File: config.mk
export PLATFORM = asap7
export DESIGN_NAME = lzma2_job_controller
export DESIGN_NICKNAME = d
export VERILOG_FILES = /design/src/rtl/lzma2_pkg.sv /design/src/rtl/lzma2_rr_arbiter.sv /design/src/rtl/lzma2_job_controller.sv
export SDC_FILE = /design/constraint.sdc
export NUM_CORES = 1
export LEC_CHECK = 0
export ABC_AREA = 0
export BUFFER_PORTS_ARGS = -buffer_cell BUFx2_ASAP7_75t_R
export CAP_MARGIN = 40
export CORE_MARGIN = 1.5
export CORE_UTILIZATION = 45
export CORNER = BC
export CTS_BUF_LIST = BUFx4_ASAP7_75t_R BUFx8_ASAP7_75t_R
export CTS_CLUSTER_DIAMETER = 20
export DETAILED_ROUTE_END_ITERATION = 6
export PLACE_DENSITY_LB_ADDON = 0.2
export REMOVE_ABC_BUFFERS = 1
export SYNTH_ARGS = -nofsm -noshare
export SYNTH_HDL_FRONTEND = slang
export SYNTH_HIERARCHICAL = 1
export SYNTH_MINIMUM_KEEP_SIZE = 0
export SYNTH_SLANG_ARGS = --single-unit
File: constraint.sdc
# times in ps, capacitances in fF
create_clock -name clk -period 420 [get_ports clk]
set_input_delay 84 -clock clk [delete_from_list [all_inputs] [get_ports clk]]
set_output_delay 84 -clock clk [all_outputs]
set_load 1 [all_outputs]
File: src/rtl/lzma2_pkg.sv
// Shared types for the LZMA2 controller slice: job FSM states, job error codes
// and a width helper used for channel-index ports.
package lzma2_pkg;

  typedef enum logic [2:0] {
    S_IDLE   = 3'd0,
    S_GRANT  = 3'd1,
    S_RUN    = 3'd2,
    S_VERIFY = 3'd3,
    S_REPORT = 3'd4
  } ctrl_state_t;

  typedef enum logic [3:0] {
    ERR_NONE    = 4'd0,
    ERR_TIMEOUT = 4'd1,
    ERR_STALL   = 4'd2,
    ERR_CRC     = 4'd3,
    ERR_ABORT   = 4'd4
  } ctrl_err_t;

  // Index width for n channels, never narrower than one bit.
  function automatic int clog2_min1(input int n);
    return (n <= 1) ? 1 : $clog2(n);
  endfunction

endpackage

File: src/rtl/lzma2_rr_arbiter.sv
// Combinational round-robin arbiter: scans requests starting at ptr and
// returns the first asserted index.
module lzma2_rr_arbiter
  import lzma2_pkg::*;
#(
  parameter int N  = 4,
  parameter int IW = clog2_min1(N)
) (
  input  logic [N-1:0]  req,
  input  logic [IW-1:0] ptr,
  output logic [IW-1:0] gnt_idx,
  output logic          gnt_valid
);

  // NOTE: every always_comb output gets a default before any branch, so no
  // path can leave it holding its old value and infer a latch.
  always_comb begin
    logic [IW-1:0] idx;
    gnt_idx   = '0;
    gnt_valid = 1'b0;
    idx       = '0;
    for (int i = 0; i < N; i++) begin
      idx = IW'((int'(ptr) + i) % N);
      if (!gnt_valid && req[idx]) begin
        gnt_valid = 1'b1;
        gnt_idx   = idx;
      end
    end
  end

endmodule

File: src/rtl/lzma2_job_controller.sv
// Arbitrates NUM_CH job requesters onto the shared compression engine and
// sequences each job through grant/run/verify/report with timeout and stall guards.
module lzma2_job_controller
  import lzma2_pkg::*;
#(
  parameter  int NUM_CH  = 4,
  parameter  int TMO_W   = 32,
  parameter  int STALL_W = 16,
  parameter  int STAT_W  = 16,
  localparam int SEL_W   = clog2_min1(NUM_CH)
) (
  input  logic               clk,
  input  logic               rst,
  input  logic [NUM_CH-1:0]  req,
  output logic [NUM_CH-1:0]  ack,
  output logic [NUM_CH-1:0]  done,
  output logic [3:0]         err_code,
  input  logic               abort,
  input  logic [TMO_W-1:0]   timeout_limit,
  input  logic [STALL_W-1:0] stall_limit,
  output logic [SEL_W-1:0]   eng_sel,
  output logic               eng_start,
  input  logic               in_valid,
  input  logic               in_ready,
  input  logic               out_valid,
  input  logic               out_ready,
  input  logic               out_last,
  input  logic               crc_valid,
  input  logic               crc_match,
  output logic               busy,
  output logic [2:0]         state,
  output logic [STAT_W-1:0]  jobs_ok,
  output logic [STAT_W-1:0]  jobs_err
);

  ctrl_state_t        state_q, state_d;
  ctrl_err_t          err_q, err_d;
  logic [SEL_W-1:0]   sel_q;
  logic [SEL_W-1:0]   rr_ptr;
  logic [TMO_W-1:0]   tmo_cnt, tmo_inc;
  logic [STALL_W-1:0] stall_cnt, stall_inc;
  logic [SEL_W-1:0]   gnt_idx;
  logic               gnt_valid;
  logic               beat, last_beat, tmo_hit, stall_hit;

  lzma2_rr_arbiter #(.N(NUM_CH), .IW(SEL_W)) u_arb (
    .req       (req),
    .ptr       (rr_ptr),
    .gnt_idx   (gnt_idx),
    .gnt_valid (gnt_valid)
  );

  assign beat      = (in_valid & in_ready) | (out_valid & out_ready);
  assign last_beat = out_valid & out_ready & out_last;
  assign tmo_inc   = (&tmo_cnt) ? tmo_cnt : tmo_cnt + TMO_W'(1);
  assign stall_inc = (&stall_cnt) ? stall_cnt : stall_cnt + STALL_W'(1);

  // Compare against the unsaturated increment so an all-ones limit still hits.
  assign tmo_hit   = (timeout_limit != '0) && (tmo_cnt + TMO_W'(1) == timeout_limit);
  assign stall_hit = (stall_limit != '0) && !beat && (stall_cnt + STALL_W'(1) == stall_limit);

  always_comb begin
    state_d = state_q;
    err_d   = err_q;
    case (state_q)
      S_IDLE:   if (gnt_valid) state_d = S_GRANT;
      S_GRANT: begin
        if (abort) begin
          state_d = S_REPORT;
          err_d   = ERR_ABORT;
        end else begin
          state_d = S_RUN;
          err_d   = ERR_NONE;
        end
      end
      S_RUN: begin
        if (abort) begin
          state_d = S_REPORT;
          err_d   = ERR_ABORT;
        end else if (last_beat) begin
          state_d = S_VERIFY;
        end else if (tmo_hit) begin
          state_d = S_REPORT;
          err_d   = ERR_TIMEOUT;
        end else if (stall_hit) begin
          state_d = S_REPORT;
          err_d   = ERR_STALL;
        end
      end
      S_VERIFY: begin
        if (abort) begin
          state_d = S_REPORT;
          err_d   = ERR_ABORT;
        end else if (crc_valid) begin
          state_d = S_REPORT;
          err_d   = crc_match ? ERR_NONE : ERR_CRC;
        end else if (tmo_hit) begin
          state_d = S_REPORT;
          err_d   = ERR_TIMEOUT;
        end
      end
      S_REPORT: state_d = S_IDLE;
      default:  state_d = S_IDLE;
    endcase
  end

  assign ack       = (state_q == S_GRANT)  ? (NUM_CH'(1) << sel_q) : '0;
  assign done      = (state_q == S_REPORT) ? (NUM_CH'(1) << sel_q) : '0;
  assign eng_start = (state_q == S_GRANT);
  assign err_code  = (state_q == S_REPORT) ? err_q : ERR_NONE;
  assign eng_sel   = sel_q;
  assign state     = state_q;

  // NOTE: sequential state uses non-blocking assignments so every register
  // samples pre-edge values regardless of statement order.
  always_ff @(posedge clk) begin
    if (rst) begin
      state_q   <= S_IDLE;
      err_q     <= ERR_NONE;
      sel_q     <= '0;
      rr_ptr    <= '0;
      tmo_cnt   <= '0;
      stall_cnt <= '0;
      busy      <= 1'b0;
      jobs_ok   <= '0;
      jobs_err  <= '0;
    end else begin
      state_q <= state_d;
      err_q   <= err_d;
      busy    <= (state_d != S_IDLE);
      case (state_q)
        S_IDLE: begin
          if (gnt_valid) sel_q <= gnt_idx;
          tmo_cnt   <= '0;
          stall_cnt <= '0;
        end
        // The GRANT cycle already counts toward the total timeout, so a job
        // with limit L reaches REPORT exactly L cycles after GRANT.
        S_GRANT: begin
          tmo_cnt   <= tmo_inc;
          stall_cnt <= '0;
        end
        S_RUN: begin
          tmo_cnt   <= tmo_inc;
          stall_cnt <= beat ? '0 : stall_inc;
        end
        S_VERIFY: tmo_cnt <= tmo_inc;
        S_REPORT: begin
          if (err_q == ERR_NONE) begin
            if (!(&jobs_ok)) jobs_ok <= jobs_ok + STAT_W'(1);
          end else begin
            if (!(&jobs_err)) jobs_err <= jobs_err + STAT_W'(1);
          end
          rr_ptr <= (sel_q == SEL_W'(NUM_CH - 1)) ? '0 : sel_q + SEL_W'(1);
        end
        default: ;
      endcase
    end
  end

endmodule

; ---- Word-level counts from Yosys, hierarchy flattened
; Index checks and enable logic that the tools add are counted.
[word_totals]
elab_cells = 116
out_inout_bits = 51
input_bits = 62
regBits = 92
[classes]
magnitude_cmp = 4
n_mux = 45
bitwise_logic = 7
shifts = 1
n_eq_ne = 12
addsub = 8
n_reduce_logical = 30
[op_table]
columns = operator, count
row1 = 32-bit one-hot mux with 2 select lines, 1
row2 = 16-bit by 1-bit adder with 16-bit output (second input constant), 3
row3 = 16-bit AND reduction, 3
row4 = 4-bit 2-to-1 mux, 10
row5 = 32-bit by 1-bit adder with 32-bit output (second input constant), 1
row6 = 32-bit equality test, 1
row7 = 16-bit 2-to-1 mux, 2
row8 = 32-bit 2-to-1 mux, 1
row9 = 16-bit one-hot mux with 2 select lines, 1
row10 = 32-bit AND reduction, 1
row11 = 32-bit nonzero test, 1
row12 = 3-bit 2-to-1 mux, 10
row13 = 16-bit equality test, 1
row14 = 16-bit nonzero test, 1
row15 = 2-bit by 3-bit < comparator with 1-bit output (second input constant), 4
row16 = 2-bit 2-to-1 mux, 6
row17 = 3-bit one-hot mux with 4 select lines, 1
row18 = 4-bit one-hot mux with 3 select lines, 1
row19 = 1-bit binary-select mux with 2-bit select, 4
row20 = 1-bit 2-to-1 mux, 8
row21 = 4-bit inequality test (second input constant), 2
row22 = 3-bit by 2-bit equality test with 1-bit output (second input constant), 2
row23 = 1-bit logical AND, 6
row24 = 3-bit inequality test (second input constant), 2
row25 = 20 further kinds, 34

; ---- Logic depth before layout (Yosys ltp)
[logic_depth]
ltp_word = 15
ltp_mapped = 13

; ---- By module
; The synthesis kept the hierarchy.
[modules_own_cells]
columns = mod, instances, area_each_um2, seq_area_each_um2, cells_each
row1 = lzma2_job_controller, 1, 98.750, 26.536, 815
row2 = lzma2_rr_arbiter, 1, 1.210, 0.000, 13

; ---- Worst setup path after synthesis
; OpenSTA, ideal clock, no wires.
[synth_timing]
path_type = register -> register
startpoint = reg tmo_cnt[8]
endpoint = reg err_q[1]
path_stages_with_launch = 12
n_path_buf = 2
slack_ps = 82.2
arrival_ps = 327.7
required_ps = 409.9
cell_sequence = DFFHQNx1 > BUFx6f > OR4x1 > OR4x1 > BUFx6f > OR4x2 > AND2x2 > OR4x1 > OR5x1 > OR4x2 > AO32x1 > OA211x2
[synth_between]
elab_chain_len = 7
word_cells_on_any_way = 10
cone_classes = 1 x add/sub / 3 x eq/ne / 4 x mux / 2 x reduce/logical
[synth_rtl]
columns = item, line
row1 = start: declaration, lzma2_job_controller.sv:40  ; logic [TMO_W-1:0] tmo_cnt, tmo_inc;
row2 = start signal: assignment, lzma2_job_controller.sv:140  ; tmo_cnt <= tmo_inc;
row3 = start signal: assignment, lzma2_job_controller.sv:144  ; tmo_cnt <= tmo_inc;
row4 = start signal: assignment, lzma2_job_controller.sv:147  ; S_VERIFY: tmo_cnt <= tmo_inc;
row5 = 32-bit by 1-bit adder with 32-bit output *, lzma2_job_controller.sv:59  ; assign tmo_hit = (timeout_limit != '0) && (tmo_cnt + TMO_W'(1) == timeout_limit);
row6 = 32-bit equality test *, lzma2_job_controller.sv:59
row7 = 1-bit logical AND *, lzma2_job_controller.sv:59
row8 = 4-bit 2-to-1 mux, lzma2_job_controller.sv:82  ; end else if (tmo_hit) begin
row9 = 4-bit 2-to-1 mux, lzma2_job_controller.sv:80  ; end else if (last_beat) begin
row10 = 4-bit 2-to-1 mux, lzma2_job_controller.sv:77  ; if (abort) begin
row11 = 4-bit one-hot mux with 3 select lines, lzma2_job_controller.sv:65  ; case (state_q)
row12 = end signal: assignment, lzma2_job_controller.sv:129  ; err_q <= err_d;
row13 = end: declaration, lzma2_job_controller.sv:37  ; ctrl_err_t err_q, err_d;
; Every way passes the cells marked *; elsewhere a longest branch is shown, timed or not. The select of a mux whose other input is x is not followed.
; A chain may end at the register's enable or synchronous reset.

; ---- Final worst setup path
[layout_timing]
startpoint = reg tmo_cnt[4]
endpoint = reg err_q[1]
; Same word-level chain as after synthesis.

==> run_results.csv <==
group,metric,value,unit
sta,final_min_period_over_clock_period,88.8,%
sta,rsz0062_at_grt,"no",
clock_network,cts_hold_repair.buffers,0,
final_layout,finish.net_count,975,
worst_hold_path,min_path_type,"flop to flop",
clock_network,clk_latency,50,ps
power_and_ir_drop,powerDensity,6420,nW/um^2
clock_network,root_buffer,"BUFx4",
route,vias,7756,
place,port-buffer-count,111,
global_route,grt_pass1_vias,6978,
clock_network,tritoncts,"built",
synth,synth-seq-area-share,26.5,%
power_and_ir_drop,vdd.ir_drop.worst,2520,uV
floorplan,effective_utilization_at_floorplan,46.2,%
outcome,outcome,"completed",
final_layout,footprint_of_the_multi_input_gates,65.5,um^2
job,max_cap_violations,0,
route,drt-vias-per-instance,7.56,
clock_network,cts.repair_timing.setup_buffer_count,0,
sta,slew_viol_final,0,
setup_path,timing.critical_path.max_delay_family,"simple AND/OR/NAND/NOR gates",
clock_network,clkSinkCount,91,
final_layout,final_cell_mix,"111 x BUFx2, 91 x DFFHQNx1, 90 x INVx1",
sta,tightestPinTransition,151,ps
final_layout,num_antenna_cells,0,
clock_network,h-tree-depth,3,
route,wire_per_inst,2.21,um
final_layout,n_fill_cell,1185,
floorplan,die_x,17.9,um
sta,fin_worst_skew,4.46,ps
route,drt_iter0_markers,187,
route,count_of_tritonroute_iterations_in_the_first_routing_pass,4,
synth,ys_dominant_reg_cell,"DFFHQNx1",
place,gp_routability_congestion,0.586,
sta,report.final.hold_viol_count,0,
sta,slew-limit-headroom,52.7,%
final_layout,final_util,50.9,%
synth,synthesis.instances,828,
global_route,grt-ovfl-total,0,
setup_path,timing.critical_path.slowest_cell_delay,56,ps
final_layout,final_layout_size_suffix_gt1_share,35.9,%
route,finalWirelength,2260,um
clock_network,cts_max_path_buffers,2,
sta,setup_viol,0,
setup_path,worst-endpoint-required,469,ps
route,postRouteAntennaNets,0,
route,route.detailed.drc,0,
worst_hold_path,hold_path_startpoint,"jobs_ok[15]",
floorplan,chipHeight,17.9,um
final_layout,final_common_cell,"BUFx2",
sta,finalWorstPathRequiredPeriod,373,ps
synth,synthesis.area,100,um^2
setup_path,critical_path_capture_point_type,"flop",
clock_network,clk_pin_slew_worst_paths,23,ps
setup_path,startpoint_type,"flop",
final_layout,final-seq-area,26.5,um^2
setup_path,worstPathCellList,"OR3x1 -> OR4x1 -> NOR2x1 -> XNOR2x2 -> OR4x1 -> OR5x1 -> OR4x2 -> AO32x1 -> OA211x2",
global_route,grt_usage,8.35,%
floorplan,floorplan.core_area,217,um^2
clock_network,tritoncts.num_buffers,9,
setup_path,timing.setup.critical_path_class,"flop to flop",
setup_path,path_max_fanout,10,
synth,synth_cell_type_count,38,
global_route,grt_pass1_wl,3520,um
place,dp_hpwl,1740,um
floorplan,ios,113,
sta,final.setup.tns,0,ps
setup_path,worst_setup_path_startpoint,"tmo_cnt[4]",
global_route,grt_start_max_net_pins,34,
power_and_ir_drop,p_leak,70.4,nW
synth,yosys_warnings,33,
synth,synth_async_sr_flop_share,0,%
final_layout,area_growth,10.3,%
setup_path,worstPathBufferInverterCount,0,
setup_path,crit_path_frequent_cell,"OR4x1",
synth,synth_area_per_cell,0.121,um^2
floorplan,die-area,321,um^2
setup_path,reg2reg_from,"tmo_cnt[4]",
clock_network,post_cts_resized,0,
setup_path,timing.critical_path.arrival,422,ps
setup_path,worst_path_max_delay_cell,"OR4x1",
sta,max_freq,2680,MHz
floorplan,rows,54,
synth,register_bit_total_from_synthesis,91,
[worst reg2reg max path: cells and delay by family, from the launching register on]
kind | cells | stage delay, ps
xor+xnor | 1 | 33
compound gates | 2 | 50
simple gates | 6 | 237
flops | 1 | 52
[synthesized netlist by cell type (19+ instances only)]
cell type | count | area (um^2)
AND2x2 | 27 | 2.36
AND3x1 | 52 | 4.55
AO21x1 | 36 | 3.15
AOI21x1 | 22 | 2.57
BUFx2 | 36 | 2.62
DFFHQNx1 | 91 | 26.5
INVx1 | 90 | 3.94
NAND2x1 | 43 | 3.76
NOR2x1 | 45 | 3.94
OA21x2 | 47 | 4.80
OR3x1 | 66 | 5.77
OR4x1 | 45 | 4.59
OR5x1 | 20 | 2.33
XNOR2x2 | 60 | 9.62
XOR2x2 | 19 | 3.05
[state kept, by name, indices dropped and copies added (netlist names)]
register and flops:
eng_sel 2, stall_cnt 16, jobs_err 16, jobs_ok 16, busy 1, state 3, err_q 3, rr_ptr 2
tmo_cnt 32
[cell families after synthesis]
family	Yosys count	share of synthesized area [%]
AND/OR/NAND/NOR	349	33.3
AO/OA/AOI/OAI	168	19.1
buffers and inverters	138	7.91
flip-flops	91	26.5
XOR/XNOR	81	13.0
other	1	0.0438
[area by class of cell]
type / instances / area share [%]
repair buffers: 120 / 8.11
multi-input cells: 598 / 59.4
clock buffers: 10 / 0.926
clock inverters: 6 / 0.900
flip-flops and latches: 91 / 24.1
well taps: 108 / 2.86
inverters: 92 / 3.68
tie cells: 1 / 0.0397
[per-stage QoR]
stage	hold WS (ps)	area (um^2)	setup slack (ps)	total power, mW	std cells
6_report	41.4	110	47.0	0.707	1026
5_1_grt	43.7	110	38.7	0.730	1026
4_1_cts	41.9	110	51.9	0.711	1026
3_5_place_dp	41.5	108	49.1	0.524	1010
3_3_place_gp	40.9	108	53.2	0.524	1009
2_1_floorplan	39.6	96.1	51.5	0.475	782
[power by group]
part           switching, mW  internal, mW  leakage (nW)
Clock                  0.128        0.0684          1.21
Combinational         0.0891        0.0795          54.2
Sequential           0.00846         0.334          15.0
[final timing paths]
kind / endpoint / slack, ps / cells after the start
hold reg to reg: jobs_ok[15] / 41 / 1
setup / recovery: err_q[1] / 47 / 9
hold / removal: jobs_ok[15] / 41 / 1
setup reg to reg: err_q[1] / 47 / 9
[routing by layer]
layer / GRT usage (%) / vias up / wire length, um
M3: 15.5 / 444 / 1020
M1: - / 3065 / -
M6: 0 / 0 / 0
M5: 2.66 / 0 / 92
M7: 0 / - / 0
M2: 20.9 / 4175 / 970
M4: 1.67 / 72 / 184
Note: power is estimated with default switching activity, not from simulation.
